===== config.mk =====
export PLATFORM = ihp-sg13g2
export DESIGN_NAME = encoder_4_to_2_seq_flat
export DESIGN_NICKNAME = d
export VERILOG_FILES = /design/src/rtl/encoder_4_to_2_seq_pkg.sv /design/src/rtl/encoder_4_to_2_seq_if.sv /design/src/rtl/encoder_4_to_2_seq_pick.sv /design/src/rtl/encoder_4_to_2_seq.sv /design/src/flat_wrapper.sv
export SDC_FILE = /design/constraint.sdc
export NUM_CORES = 1
export LEC_CHECK = 0
export BUFFER_PORTS_ARGS = -buffer_cell sg13g2_buf_2
export CELL_PAD_IN_SITES_DETAIL_PLACEMENT = 1
export CELL_PAD_IN_SITES_GLOBAL_PLACEMENT = 2
export CORE_AREA = 35 35 98 101
export DETAILED_ROUTE_END_ITERATION = 10
export DIE_AREA = 0 0 133 136
export PLACE_DENSITY_LB_ADDON = 0.2
export SLEW_MARGIN = 20
export SYNTH_ARGS = -nofsm -noshare
export SYNTH_HDL_FRONTEND = slang
export SYNTH_HIERARCHICAL = 1
export SYNTH_SLANG_ARGS = --single-unit

===== constraint.sdc =====
create_clock -name clk -period 1.15 [get_ports clk]
set_input_delay 0.115 -clock clk [delete_from_list [all_inputs] [get_ports clk]]
set_output_delay 0.115 -clock clk [all_outputs]
set_load 0.02 [all_outputs]

===== src/rtl/encoder_4_to_2_seq_pkg.sv =====
// Shared definitions for the sequential 4:2 encoder.
//   LINES / CODE_W : request line count and encoded index width
//   state_t        : handshake FSM states
//   code_to_onehot : index -> one-hot line (same mapping as decoder_2_to_4)
package encoder_pkg;

    localparam int unsigned LINES  = 4;
    localparam int unsigned CODE_W = 2;

    typedef enum logic {
        IDLE  = 1'b0,
        VALID = 1'b1
    } state_t;

    function automatic logic [LINES-1:0] code_to_onehot(input logic [CODE_W-1:0] code);
        logic [LINES-1:0] oh;
        oh       = '0;
        oh[code] = 1'b1;
        return oh;
    endfunction

endpackage


===== src/rtl/encoder_4_to_2_seq_if.sv =====
// Event/valid-ready bundle of the sequential 4:2 encoder.
//   req       : event pulses, one per cycle per line
//   out_ready : consumer accepts out_code
//   out_valid : out_code holds a valid index
//   out_code  : granted line index
//   out_multi : more than one line was pending when out_code was loaded
//   pending   : sticky pending events
//   overflow  : one-cycle pulse when an event is lost
// master = event source / code consumer, slave = the encoder.
interface encoder_4_to_2_seq_if import encoder_pkg::*; ();

    logic [LINES-1:0]  req;
    logic              out_ready;
    logic              out_valid;
    logic [CODE_W-1:0] out_code;
    logic              out_multi;
    logic [LINES-1:0]  pending;
    logic              overflow;

    modport master (
        output req, out_ready,
        input  out_valid, out_code, out_multi, pending, overflow
    );

    modport slave (
        input  req, out_ready,
        output out_valid, out_code, out_multi, pending, overflow
    );

endinterface


===== src/rtl/encoder_4_to_2_seq_pick.sv =====
// Combinational line selector for the encoder.
//   vec   : candidate lines
//   ptr   : round-robin start line (ignored when RR = 0)
//   code  : selected line index (0 when vec is empty)
//   any   : vec has at least one line set
//   multi : vec has more than one line set
// RR = 0 picks the highest set line; RR = 1 picks the first set line
// scanning upward from ptr with wrap-around.
module encoder_pick import encoder_pkg::*; #(
    parameter bit RR = 1'b0
) (
    input  logic [LINES-1:0]  vec,
    input  logic [CODE_W-1:0] ptr,
    output logic [CODE_W-1:0] code,
    output logic              any,
    output logic              multi
);

    logic [CODE_W-1:0] idx;
    logic              found;

    always_comb begin
        code  = '0;
        idx   = '0;
        found = 1'b0;
        any   = |vec;
        // Clearing the lowest set bit leaves something only if two or more were set.
        multi = |(vec & (vec - LINES'(1)));

        if (RR) begin
            for (int unsigned i = 0; i < LINES; i++) begin
                idx = ptr + CODE_W'(i);
                if (!found && vec[idx]) begin
                    code  = idx;
                    found = 1'b1;
                end
            end
        end else begin
            // Ascending scan: the last hit is the highest set line.
            for (int unsigned i = 0; i < LINES; i++) begin
                if (vec[i]) begin
                    code = CODE_W'(i);
                end
            end
        end
    end

endmodule


===== src/rtl/encoder_4_to_2_seq.sv =====
// Sequential 4:2 encoder.
// Captures event pulses on four request lines into a sticky pending register,
// grants one line per handshake (fixed priority or round-robin) and presents
// its 2-bit index on a valid/ready output.
//   clk : clock, rising edge
//   rst : asynchronous active-high reset
//   bus : encoder_4_to_2_seq_if.slave (req, out_ready in; out_valid,
//         out_code, out_multi, pending, overflow out)
module encoder_4_to_2_seq import encoder_pkg::*; #(
    parameter bit RR = 1'b0
) (
    input  logic                 clk,
    input  logic                 rst,
    encoder_4_to_2_seq_if.slave  bus
);

    state_t            state_q, state_d;
    logic [LINES-1:0]  pending_q;
    logic [CODE_W-1:0] code_q, code_d;
    logic              multi_q, multi_d;
    logic              overflow_q;
    logic [CODE_W-1:0] ptr_q;

    logic              accept;
    logic [LINES-1:0]  clr;
    logic [LINES-1:0]  rem;
    logic [LINES-1:0]  pick_vec;
    logic [CODE_W-1:0] pick_code;
    logic              pick_any;
    logic              pick_multi;

    assign accept = (state_q == VALID) && bus.out_ready;
    assign clr    = accept ? code_to_onehot(code_q) : '0;
    // rem equals pending when nothing is accepted, so it doubles as the
    // surviving-pending term of the register update and overflow detect.
    assign rem    = pending_q & ~clr;

    // One selector serves both the IDLE load (pending) and the reload on
    // acceptance (rem); new req bits are deliberately not considered.
    assign pick_vec = (state_q == VALID) ? rem : pending_q;

    encoder_pick #(
        .RR (RR)
    ) u_pick (
        .vec   (pick_vec),
        .ptr   (ptr_q),
        .code  (pick_code),
        .any   (pick_any),
        .multi (pick_multi)
    );

    always_comb begin
        state_d = state_q;
        code_d  = code_q;
        multi_d = multi_q;
        case (state_q)
            IDLE: begin
                if (pick_any) begin
                    state_d = VALID;
                    code_d  = pick_code;
                    multi_d = pick_multi;
                end
            end
            VALID: begin
                if (accept) begin
                    if (pick_any) begin
                        code_d  = pick_code;
                        multi_d = pick_multi;
                    end else begin
                        state_d = IDLE;
                    end
                end
            end
            default: state_d = IDLE;
        endcase
    end

    always_ff @(posedge clk or posedge rst) begin
        if (rst) begin
            state_q    <= IDLE;
            pending_q  <= '0;
            code_q     <= '0;
            multi_q    <= 1'b0;
            overflow_q <= 1'b0;
            ptr_q      <= '0;
        end else begin
            state_q    <= state_d;
            code_q     <= code_d;
            multi_q    <= multi_d;
            // A request on a line being cleared this cycle re-sets it.
            pending_q  <= rem | bus.req;
            overflow_q <= |(bus.req & rem);
            if (accept) begin
                ptr_q <= code_q + CODE_W'(1);
            end
        end
    end

    assign bus.out_valid = (state_q == VALID);
    assign bus.out_code  = code_q;
    assign bus.out_multi = multi_q;
    assign bus.pending   = pending_q;
    assign bus.overflow  = overflow_q;

endmodule


===== src/flat_wrapper.sv =====
// flat-port wrapper written by rule: the top's interface ports become plain ports
module encoder_4_to_2_seq_flat import encoder_pkg::*;
#(
    parameter bit RR = 1'b0
)
  (clk, rst, bus_req, bus_out_ready, bus_out_valid, bus_out_code, bus_out_multi, bus_pending, bus_overflow);
  encoder_4_to_2_seq_if bus_i ();
  input  logic clk;
  input  logic rst;
  input wire logic [$bits(bus_i.req)-1:0] bus_req;
  input wire logic [$bits(bus_i.out_ready)-1:0] bus_out_ready;
  output wire logic [$bits(bus_i.out_valid)-1:0] bus_out_valid;
  output wire logic [$bits(bus_i.out_code)-1:0] bus_out_code;
  output wire logic [$bits(bus_i.out_multi)-1:0] bus_out_multi;
  output wire logic [$bits(bus_i.pending)-1:0] bus_pending;
  output wire logic [$bits(bus_i.overflow)-1:0] bus_overflow;
  assign bus_i.req = bus_req;
  assign bus_i.out_ready = bus_out_ready;
  assign bus_out_valid = bus_i.out_valid;
  assign bus_out_code = bus_i.out_code;
  assign bus_out_multi = bus_i.out_multi;
  assign bus_pending = bus_i.pending;
  assign bus_overflow = bus_i.overflow;
  encoder_4_to_2_seq #(.RR(RR)) u_core (.clk(clk), .rst(rst), .bus(bus_i));
endmodule

* Word-level counts from Yosys, hierarchy flattened
Index checks and enable logic that the tools add are counted.
** Storage, ports and cells
- Register bits after elaboration :: 9
** Cells by class
- Add/sub/neg operators :: 1
- $lt $le $gt $ge :: 2
- Equal/unequal tests :: 1
- Muxes and demuxes :: 16
- Bitwise gates (word level) :: 6
- Reduce and logical (&&, ||, !) cells :: 5
** Operators by type and width (number)
- $and A4 B4 Y4 :: 3
- $reduce_or A4 Y1 :: 3
- $mux W2 :: 4
- $mux W4 :: 2
- $mux W1 :: 6
- $not A4 Y4 :: 1
- $or A4 B4 Y4 :: 1
- $pmux W1 S2 :: 2
- $pmux W2 S2 :: 1
- $sub A4 B1 Y4 const B :: 1
- $lt A2 B3 Y1 const B :: 1
- $demux W1 S2 :: 1
- $ge A2 B1 Y1 const B :: 1
- $logic_and A1 B1 Y1 :: 2
- $ne A2 B2 Y1 const B :: 1
- $not A1 Y1 :: 1

* Logic depth before layout (Yosys ltp)
Gate-level depths: netlist of the first run.
- Depth after elaboration :: 14
- Depth in mapped cells :: 8
- Depth with buffers taken out :: 7

* Hierarchy
The synthesis of the first run kept the hierarchy.
** By module, submodules not included
- encoder_4_to_2_seq :: instances 1, cells each 48, area each 912.6 um^2, seq. area each 538.9 um^2
- encoder_pick :: instances 1, cells each 10, area each 94.3 um^2, seq. area each 0.0 um^2

* Least setup slack after synthesis of the first run
OpenSTA, ideal clock, no wires.
- Kind :: reg2reg
- From :: register u_core.state_q, in the netlist u_core/bus.out_valid
- To :: register u_core.code_q[1], in the netlist u_core/bus.out_code[1]
- Library setup time :: 0.123 ns
- Data arrival time :: 1.082 ns
- Required time :: 1.027 ns
- Setup slack :: -0.055 ns
- Stages on the path, launching flop included :: 8
- Period minus slack after synthesis :: 1.205 ns
- Cell sequence :: dfrbpq_1 -> nand2_1 -> o21ai_1 -> inv_1 -> nor3_2 -> nand2_1 -> nand2_1 -> mux2_2
** RTL lines
- from (decl) :: RTL line encoder_4_to_2_seq.sv:17 : state_t state_q, state_d;
- from (signal assigned) :: RTL line encoder_4_to_2_seq.sv:87 : state_q <= state_d;
- $logic_and A1 B1 Y1 :: RTL line encoder_4_to_2_seq.sv:32 : assign accept = (state_q == VALID) && bus.out_ready;
- $mux W4 :: RTL line encoder_4_to_2_seq.sv:33 : assign clr = accept ? code_to_onehot(code_q) : '0;
- $not A4 Y4 :: RTL line encoder_4_to_2_seq.sv:36 : assign rem = pending_q & ~clr;
- $and A4 B4 Y4 :: RTL line encoder_4_to_2_seq.sv:36
- $mux W4 (*) :: RTL line encoder_4_to_2_seq.sv:40 : assign pick_vec = (state_q == VALID) ? rem : pending_q;
- net u_core.pick_vec[2] :: RTL line encoder_4_to_2_seq.sv:27 : logic [LINES-1:0] pick_vec;
- $reduce_or A4 Y1 (*) :: RTL line encoder_4_to_2_seq_pick.sv:26 : any = |vec;
- net u_core.pick_any :: RTL line encoder_4_to_2_seq.sv:29 : logic pick_any;
- $mux W2 (*) :: RTL line encoder_4_to_2_seq.sv:58, encoder_4_to_2_seq.sv:66
- $mux W2 :: RTL line encoder_4_to_2_seq.sv:65 : if (accept) begin
- $pmux W2 S2 (*) :: RTL line encoder_4_to_2_seq.sv:56 : case (state_q)
- to (signal assigned) :: RTL line encoder_4_to_2_seq.sv:88 : code_q <= code_d;
- to (decl) :: RTL line encoder_4_to_2_seq.sv:19 : logic [CODE_W-1:0] code_q, code_d;
The timed path passes the listed nets; every way through them passes the cells marked *. The select of a mux whose other input is x is not followed.
A chain may end at the register's enable or synchronous reset.

* Worst setup path after layout of the first run
- From :: register u_core.code_q[0], in the netlist u_core/bus.out_code[0]
- To :: register u_core.code_q[1], in the netlist u_core/bus.out_code[1]
** RTL lines
- $lt A2 B3 Y1 (implied by the code) / $ge A2 B1 Y1 (equally long branches) :: RTL line encoder_4_to_2_seq_pkg.sv:18 : oh[code] = 1'b1;
- $logic_and A1 B1 Y1 (implied by the code) :: RTL line encoder_4_to_2_seq_pkg.sv:18
- $mux W1 (implied by the code) :: RTL line encoder_4_to_2_seq_pkg.sv:18
- $demux W1 S2 (*) :: RTL line encoder_4_to_2_seq_pkg.sv:18
- $mux W4 (*) :: RTL line encoder_4_to_2_seq.sv:33
- $not A4 Y4 (*) :: RTL line encoder_4_to_2_seq.sv:36
- $and A4 B4 Y4 (*) :: RTL line encoder_4_to_2_seq.sv:36
- $mux W4 (*) :: RTL line encoder_4_to_2_seq.sv:40
- net u_core.pick_vec[0] :: RTL line encoder_4_to_2_seq.sv:27
- $reduce_or A4 Y1 (*) :: RTL line encoder_4_to_2_seq_pick.sv:26
- net u_core.pick_any :: RTL line encoder_4_to_2_seq.sv:29
- $mux W2 (*) :: RTL line encoder_4_to_2_seq.sv:58, encoder_4_to_2_seq.sv:66
- $mux W2 :: RTL line encoder_4_to_2_seq.sv:65
- $pmux W2 S2 (*) :: RTL line encoder_4_to_2_seq.sv:56
Marked as above.

==> reports/results.tsv, run 1 <==
stage	metric	value	unit
status	status	finished, violations left	
status	failing checks	negative setup slack	
timing	post-route setup slack	-0.00916	ns
timing	min cycle time layout	1.16	ns
clock_network	CTS clk-pin slew, worst paths	0.06	ns
cells_and_area	nets@finish	96	
clock_network	worst-case clock buffer depth	2	
power_and_ir_drop	Pwr Density	831	nW/um2
worst_hold_path	Hold Path Class	input pin to register	
cells_and_area	Util after Layout	30.5	%
worst_setup_path	kind of end point of the critical path	register	
worst_setup_path	Crit Path Class	register to register	
synthesis	Mean Syn Cell Area	16.8	um2
timing	Worst-Margin Slew	0.191	ns
route	Residual DRC	0	
timing	RSZ-0062 raised after global routing	true	
route	Vias	433	
grt	first-pass GRT wire length	3.30	mm
power_and_ir_drop	Pint	682	uW
worst_setup_path	crit path DAT	1.21	ns
placed_design	Cells after DPL	73	
cells_and_area	# fillers	291	
timing	setup TNS	-0.00916	ns
grt	GR Util All Layers	1.72	%
placed_design	Port Buf Inserts	15	
timing	Max-slew headroom	92.4	%
floorplan	die width	133	um
floorplan	initial core utilization	22.6	%
timing	Final Skew	0.00630	ns
route	final WL	2.28	mm
clock_network	worst skew pair latency	0.16	ns
power_and_ir_drop	VDD IR max	7.84	mV
power_and_ir_drop	Leakage Power	0.162	uW
grt	grt total ovfl	0	
floorplan	core area	3800	um2
cells_and_area	ant diodes	0	
worst_setup_path	WP data required	1.20	ns
floorplan	die height	136	um
timing	final slew viol count	0	
route	vias per cell	4.92	
clock_network	clk root buf	buf_2	
timing	Setup-failing EPs final	1	
route	wire length on Metal4	3	um
route	Avg WL per Cell	25.9	um
route	DR iter-0 viols	23	
power_and_ir_drop	clock share of power	13.1	%
floorplan	IO Pins	16	
cells_and_area	share of cells above drive strength 1	34.1	%
worst_setup_path	Worst setup SP type	register	
route	Metal2 WL	1.40	mm
timing	final period utilization	101	%
clock_network	total CTS buffers	3	
grt	vias in the first global route	498	
route	wire length on Metal3	869	um
placed_design	DP Worst Slack	-0.0800	ns
timing	max-fanout violation count	0	
placed_design	hpwl dp	1.82	mm
cells_and_area	synthesis-to-finish area growth	35.1	%
timing	Final Hold Fails	0	
power_and_ir_drop	net load switching power	281	uW
grt	antenna violations before repair	0	
clock_network	CTS sink cnt	9	
power_and_ir_drop	Gate power share	34.7	%
grt	largest net degree at the start of global routing	7	
power_and_ir_drop	Flop pwr share	52.2	%
route	DRT Pass-1 Iters	2	
route	post-route ant nets	0	
timing	Fmax achieved	0.863	GHz
clock_network	Post-CTS Hold Fix Bufs	0	
power_and_ir_drop	Net Sw Frac	29.2	%
job	max cap viols	0	
synthesis	Cells after Synth	51	
synthesis	Mapped Area	858	um2
cells_and_area	commonest non-fill, non-tap cell in the layout	buf_2	
floorplan	die area	18100	um2
placed_design	gpl congestion	0.458	
cells_and_area	Final Instance Count excl. Fillers	88	
worst_setup_path	crit path max fanout	4	
floorplan	tap cells	0	
cells_and_area	commonest cells after routing, fill and taps aside	20 x buf_2, 17 x buf_1, 7 x o21ai_1	
clock_network	H-tree depth	1	
synthesis	Syn Nets	58	
synthesis	YS warnings	5	
clock_network	CTS tree	built	
floorplan	Std-Cell Rows	16	
metrics by stage:
step	area, um2	power, uW	hold slack [ns]
5_1_grt	1160	1020	0.109
3_3_place_gp	1030	815	0.283
3_5_place_dp	1030	819	0.287
4_1_cts	1150	972	0.109
6_report	1160	963	0.115
2_1_floorplan	862	708	0.212
critical path, cell delays in order, from the launching register on:
cell      delay [ns]
dfrbpq_2        0.20
nand3b_1        0.14
o21ai_1         0.14
buf_1           0.11
inv_2           0.04
nor3_2          0.11
nand2_2         0.08
nand2_2         0.06
mux2_2          0.18
routing by layer:
| metal | part of all wire (%) | global-route usage [%] |
|---|---|---|
| Metal4 | 0.13 | 0 |
| Metal3 | 38 | 2.56 |
| Metal5 | 0 | 0 |
| Metal2 | 62 | 4.54 |
final cells by class:
cell class	count	area [um2]	share of cell area, %
clock buffer	3	27.2	2.35
inverter	6	34.5	2.97
timing repair buffer	34	278	23.9
sequential	9	446	38.5
clock inverter	1	5.44	0.469
multi-input combinational	35	368	31.8
registers in the layout, summed over array words and instances, names as in the netlist:
name                  flops
u_core/bus.out_valid      1
u_core/bus.pending        4
u_core/bus.out_code       2
u_core/bus.overflow       1
u_core/bus.out_multi      1
what timing repair did:
item / 4_1_cts / 5_1_grt
setup buffers: 12 / 1
pin swaps: 3 / 3
endpoints found under the setup margin: 3 / 4
gates resized for setup: 3 / 3
power groups by stage:
stage	Combinational, uW	Clock, uW	Sequential [uW]
after floorplan	171	0	538
after global placement	304	0	511
after detailed placement	308	0	511
after CTS	337	131	504
after global routing	372	143	508
final	334	126	503
path summary, 6_finish.rpt:
path                                              from                endpoint  slack, ns  depth (start not counted)
worst max-delay path            u_core/bus.out_code[0]  u_core/bus.out_code[1]     -0.009                          8
worst min-delay path                        bus_req[1]   u_core/bus.pending[1]       0.11                          2
worst max register to register  u_core/bus.out_code[0]  u_core/bus.out_code[1]     -0.009                          8
worst min register to register    u_core/bus.out_multi    u_core/bus.out_multi       0.33                          1
max in group asynchronous                          rst    u_core/bus.out_multi       0.66                          3
min in group asynchronous                          rst     u_core/bus.overflow       0.31                          2
(Power assumes the default switching activity.)
==> inputs of run 2 (changes only) <==
--- a/config.mk
+++ b/config.mk
@@ -11,6 +11,7 @@
 export CORE_AREA = 35 35 98 101
 export DETAILED_ROUTE_END_ITERATION = 10
 export DIE_AREA = 0 0 133 136
+export MAX_ROUTING_LAYER = Metal4
 export PLACE_DENSITY_LB_ADDON = 0.2
 export SLEW_MARGIN = 20
 export SYNTH_ARGS = -nofsm -noshare
==> reports/results.tsv, run 2 (same netlist as run 1, synthesis figures left out) <==
stage	metric	value	unit
cells_and_area	share of cells above drive strength 1	34.1	%
cells_and_area	nets@finish	96	
timing	tightest hold margin	0.115	ns
cells_and_area	commonest non-fill, non-tap cell in the layout	buf_2	
timing	Final Hold Fails	0	
cells_and_area	ant diodes	0	
timing	Max-slew headroom	92.4	%
timing	min cycle time layout	1.16	ns
power_and_ir_drop	Tot Pwr	964	uW
floorplan	IO Pins	16	
worst_setup_path	crit path DAT	1.22	ns
placed_design	DP Area	1030	um2
worst_setup_path	crit-path most repeated cell	nand2_2	
status	status	finished, violations left	
route	DR iter-0 viols	24	
placed_design	Port Buf Inserts	15	
floorplan	die height	136	um
route	DRT Pass-1 Iters	2	
power_and_ir_drop	Net Sw Frac	29.2	%
clock_network	H-tree depth	1	
worst_setup_path	Worst setup SP type	register	
worst_setup_path	kind of end point of the critical path	register	
timing	setup TNS	-0.0145	ns
worst_setup_path	crit-path cells	nand3b_1, o21ai_1, buf_1, inv_2, nor3_2, nand2_2, nand2_2, mux2_2	
job	max cap viols	0	
floorplan	core area	3800	um2
grt	GR Util All Layers	2.38	%
timing	Worst-Margin Slew	0.192	ns
clock_network	CTS tree	built	
timing	post-route setup slack	-0.0143	ns
timing	final slew viol count	0	
power_and_ir_drop	Leakage Power	0.162	uW
route	Avg WL per Cell	25.9	um
placed_design	hpwl dp	1.82	mm
timing	RSZ-0062 raised after global routing	true	
cells_and_area	synthesis-to-finish area growth	35.1	%
cells_and_area	commonest cells after routing, fill and taps aside	20 x buf_2, 17 x buf_1, 7 x o21ai_1	
cells_and_area	Multi-input gate area	368	um2
cells_and_area	max FFs per register	4	
timing	Fmax achieved	0.859	GHz
placed_design	gpl congestion	0.560	
worst_setup_path	Worst R2R Start	u_core/bus.out_code[0]	
floorplan	initial core utilization	22.6	%
grt	grt total ovfl	0	
clock_network	clk root buf	buf_2	
worst_setup_path	Worst path slowest cell	dfrbpq_2	
timing	final period utilization	101	%
grt	antenna violations before repair	0	
clock_network	worst-case clock buffer depth	2	
route	vias per cell	4.94	
route	Residual DRC	0	
floorplan	die area	18100	um2
route	post-route ant nets	0	
power_and_ir_drop	Flop pwr share	52.2	%
worst_setup_path	Largest delay share family, worst path	simple AND/OR/NAND/NOR gates	
route	final WL	2.28	mm
clock_network	total CTS buffers	3	
grt	first-pass GRT wire length	3.32	mm
worst_hold_path	hold_sp	bus_req[1]	
power_and_ir_drop	Gate power share	34.7	%
route	Vias	435	
status	failing checks	negative setup slack	
timing	max-fanout violation count	0	
clock_network	CTS clk-pin slew, worst paths	0.06	ns
cells_and_area	# fillers	291	
clock_network	CTS sink cnt	9	
grt	vias in the first global route	500	
worst_setup_path	crit path max fanout	4	
worst_setup_path	Worst Setup SP	u_core/bus.out_code[0]	
cells_and_area	Sequential cell area	446	um2
worst_hold_path	Hold Path Class	input pin to register	
floorplan	die width	133	um
worst_setup_path	Crit Path Class	register to register	
worst_setup_path	crit-path max cell delay	0.20	ns
worst_setup_path	WP data required	1.20	ns
worst_setup_path	worst path bufs/invs	2	
grt	largest net degree at the start of global routing	7	
power_and_ir_drop	Pwr Density	831	nW/um2
floorplan	tap cells	0	
clock_network	worst skew pair latency	0.16	ns
clock_network	Post-CTS Hold Fix Bufs	0	
power_and_ir_drop	net load switching power	282	uW
timing	Final Skew	0.00703	ns
cells_and_area	post-route cell area	1160	um2
power_and_ir_drop	VDD IR max	7.83	mV
power_and_ir_drop	Pint	682	uW
floorplan	Std-Cell Rows	16	
power_and_ir_drop	clock share of power	13.1	%
timing	Setup-failing EPs final	2	
==> run 2: cell type report <==
class | count | area share, %
flip-flops and latches | 9 | 38.5
multi-input cells | 35 | 31.8
repair buffers | 34 | 23.9
inverters | 6 | 2.97
clock buffers | 3 | 2.35
clock inverters | 1 | 0.469
==> run 2: path summary, 6_finish.rpt <==
check / end / slack [ns] / depth (start not counted)
setup / recovery: u_core/bus.out_code[1] / -0.01 / 8
hold / removal: u_core/bus.pending[1] / 0.11 / 2
setup reg to reg: u_core/bus.out_code[1] / -0.01 / 8
hold reg to reg: u_core/bus.out_multi / 0.33 / 1
max in group asynchronous: u_core/bus.out_multi / 0.66 / 3
min in group asynchronous: u_core/bus.overflow / 0.31 / 2
==> run 2: through the flow <==
step | setup WS (ns) | cells | util (%)
2_1_floorplan | 0.0151 | 51 | -
3_3_place_gp | -0.0506 | 73 | 27.1
3_5_place_dp | -0.0800 | 73 | 27.1
4_1_cts | -0.000182 | 88 | 30.3
5_1_grt | -0.113 | 88 | 30.5
6_report | -0.0143 | 88 | 30.5
==> run 2: layer usage <==
layer / vias up / global-route usage (%) / routed length [um]
Metal3: 0 / 2.56 / 875
Metal5: - / - / 0
Metal4: 0 / 0 / 0
Metal2: 183 / 4.54 / 1410
Metal1: 252 / - / -
==> run 2: power groups by stage <==
stage	clock, uW	combinational, uW	sequential (uW)
after global placement	0	304	511
final	126	335	503
after floorplan	0	171	538
after CTS	131	337	504
after detailed placement	0	308	511
after global routing	143	372	508
==> run 2: timing repair <==
| action | in CTS | in global routing |
|---|---|---|
| hold endpoints to repair | 0 | 0 |
| pin swaps | 3 | 3 |
| endpoints found under the setup margin | 3 | 4 |
| setup buffers | 12 | 1 |
| resized for setup | 3 | 3 |
==> run 2: worst reg2reg max path, stage by stage (launching register included) <==
cell	delay, ns
dfrbpq_2	0.20
nand3b_1	0.14
o21ai_1	0.14
buf_1	0.11
inv_2	0.04
nor3_2	0.11
nand2_2	0.08
nand2_2	0.06
mux2_2	0.18
==> inputs of run 3 (changes only) <==
--- a/config.mk
+++ b/config.mk
@@ -13,6 +13,7 @@
 export DIE_AREA = 0 0 133 136
 export MAX_ROUTING_LAYER = Metal4
 export PLACE_DENSITY_LB_ADDON = 0.2
+export SKIP_CTS_REPAIR_TIMING = 1
 export SLEW_MARGIN = 20
 export SYNTH_ARGS = -nofsm -noshare
 export SYNTH_HDL_FRONTEND = slang
==> reports/results.tsv, run 3 (same netlist as run 1, synthesis figures left out) <==
stage	metric	value	unit
worst_setup_path	crit path max fanout	5	
placed_design	Port Buf Inserts	15	
clock_network	worst-case clock buffer depth	2	
floorplan	initial core utilization	22.6	%
cells_and_area	ant diodes	0	
placed_design	hpwl dp	1.82	mm
grt	largest net degree at the start of global routing	7	
placed_design	gpl congestion	0.560	
route	Residual DRC	0	
cells_and_area	Final Instance Count excl. Fillers	83	
placed_design	Cells after DPL	73	
status	status	completed	
worst_setup_path	reg2reg path depth	8	
job	max cap viols	0	
worst_setup_path	cell depth of the worst setup path	8	
clock_network	CTS clk-pin slew, worst paths	0.06	ns
worst_setup_path	Worst setup SP type	register	
timing	RSZ-0062 raised after global routing	true	
grt	GR Util All Layers	2.23	%
worst_setup_path	Worst path slowest cell	dfrbpq_2	
cells_and_area	commonest non-fill, non-tap cell in the layout	buf_2	
grt	grt total ovfl	0	
cells_and_area	max FFs per register	4	
grt	vias in the first global route	453	
cells_and_area	commonest cells after routing, fill and taps aside	18 x buf_2, 14 x buf_1, 7 x inv_1, 7 x o21ai_1	
grt	antenna violations before repair	0	
worst_setup_path	crit-path cells	buf_1, nand2b_1, o21ai_1, inv_1, nor3_2, nand2_2, nand2_2, mux2_2	
timing	max-fanout violation count	0	
route	final WL	2.13	mm
timing	final period utilization	98.6	%
timing	min cycle time layout	1.13	ns
worst_setup_path	crit-path max cell delay	0.21	ns
cells_and_area	nets@finish	91	
clock_network	total CTS buffers	3	
route	post-route ant nets	0	
cells_and_area	synthesis-to-finish area growth	30.2	%
floorplan	IO Pins	16	
worst_setup_path	worst path bufs/invs	2	
worst_setup_path	crit-path most repeated cell	nand2_2	
route	vias per cell	4.81	
worst_setup_path	reg2reg setup slack	0.02	ns
worst_setup_path	Worst R2R Start	u_core/bus.out_code[0]	
grt	first-pass GRT wire length	3.07	mm
timing	Final Hold Fails	0	
clock_network	CTS tree	built	
power_and_ir_drop	VDD IR max	6.41	mV
clock_network	worst skew pair latency	0.16	ns
power_and_ir_drop	Pwr Density	847	nW/um2
floorplan	tap cells	0	
worst_setup_path	Crit Path Class	register to register	
route	Vias	399	
power_and_ir_drop	Leakage Power	0.165	uW
timing	Max-slew headroom	92.5	%
timing	Final Skew	0.00692	ns
worst_hold_path	Hold Path Class	input pin to register	
timing	tightest hold margin	0.112	ns
worst_setup_path	crit path DAT	1.19	ns
timing	Setup-failing EPs final	0	
floorplan	die area	18100	um2
timing	Fmax achieved	0.882	GHz
route	DR iter-0 viols	12	
worst_setup_path	reg2reg end	u_core/bus.out_code[1]	
clock_network	clk root buf	buf_2	
clock_network	H-tree depth	1	
floorplan	core area	3800	um2
floorplan	die height	136	um
worst_setup_path	WP data required	1.20	ns
floorplan	die width	133	um
worst_setup_path	kind of end point of the critical path	register	
timing	final slew viol count	0	
timing	setup TNS	0	ns
route	DRT Pass-1 Iters	4	
timing	Worst-Margin Slew	0.189	ns
worst_setup_path	crit path to	u_core/bus.out_code[1]	
floorplan	Std-Cell Rows	16	
cells_and_area	share of cells above drive strength 1	32.5	%
worst_setup_path	Worst Setup SP	u_core/bus.out_code[0]	
clock_network	CTS sink cnt	9	
worst_setup_path	Largest delay share family, worst path	simple AND/OR/NAND/NOR gates	
route	Avg WL per Cell	25.6	um
[run 3: cell count changes in the layout (fill, tap and decap cells not counted)]
cell / delta
buf_1: -3
buf_2: -2
inv_1: +1
inv_2: -1
[run 3: final cells by class]
cell class                 instances  area, um2
clock buffer                       3       27.2
clock inverter                     1       5.44
fill                             294       2690
inverter                           6       32.7
multi-input combinational         35        368
sequential                         9        446
timing repair buffer              29        238
[run 3: per-stage QoR]
step                      total power (uW)  setup WS (ns)  instance area, um2  util (%)
after floorplan                        708         0.0151                 862         -
after global placement                 815        -0.0506                1030      27.1
after detailed placement               819        -0.0800                1030      27.1
after CTS                              946         -0.119                1070      28.0
after global routing                  1000        -0.0889                1120      29.4
final                                  947         0.0161                1120      29.4
[run 3: worst min path at each step]
| stage | from | slack [ns] | to | cells after the start |
|---|---|---|---|---|
| 2_1_floorplan | bus_req[0] | 0.21 | u_core/bus.pending[0] | 1 |
| 3_3_place_gp | bus_req[0] | 0.28 | u_core/bus.pending[0] | 2 |
| 3_5_place_dp | bus_req[2] | 0.29 | u_core/bus.pending[2] | 2 |
| 4_1_cts | bus_req[0] | 0.11 | u_core/bus.pending[0] | 2 |
| 5_1_grt | bus_req[2] | 0.11 | u_core/bus.pending[2] | 2 |
| 6_report | bus_req[0] | 0.11 | u_core/bus.pending[0] | 2 |
[run 3: report_power, final]
group / total (uW) / switching (uW) / internal, uW
logic: 315 / 172 / 143
clock network: 127 / 71.8 / 54.6
registers: 506 / 30.7 / 475
[run 3: worst reg2reg max path: cells and delay by family (launching register included)]
family,cells,stage delay [ns]
flops,1,0.21
buf+inv,2,0.15
compound gates,1,0.13
simple gates,4,0.36
mux,1,0.18
[run 3: routing by layer]
| metal | part of all wire [%] | routed length [um] | track usage, % | up-vias |
|---|---|---|---|---|
| Metal1 | - | - | - | 242 |
| Metal2 | 61 | 1300 | 4.21 | 157 |
| Metal3 | 39 | 828 | 2.42 | 0 |
| Metal4 | 0 | 0 | 0 | 0 |
| Metal5 | 0 | 0 | - | - |
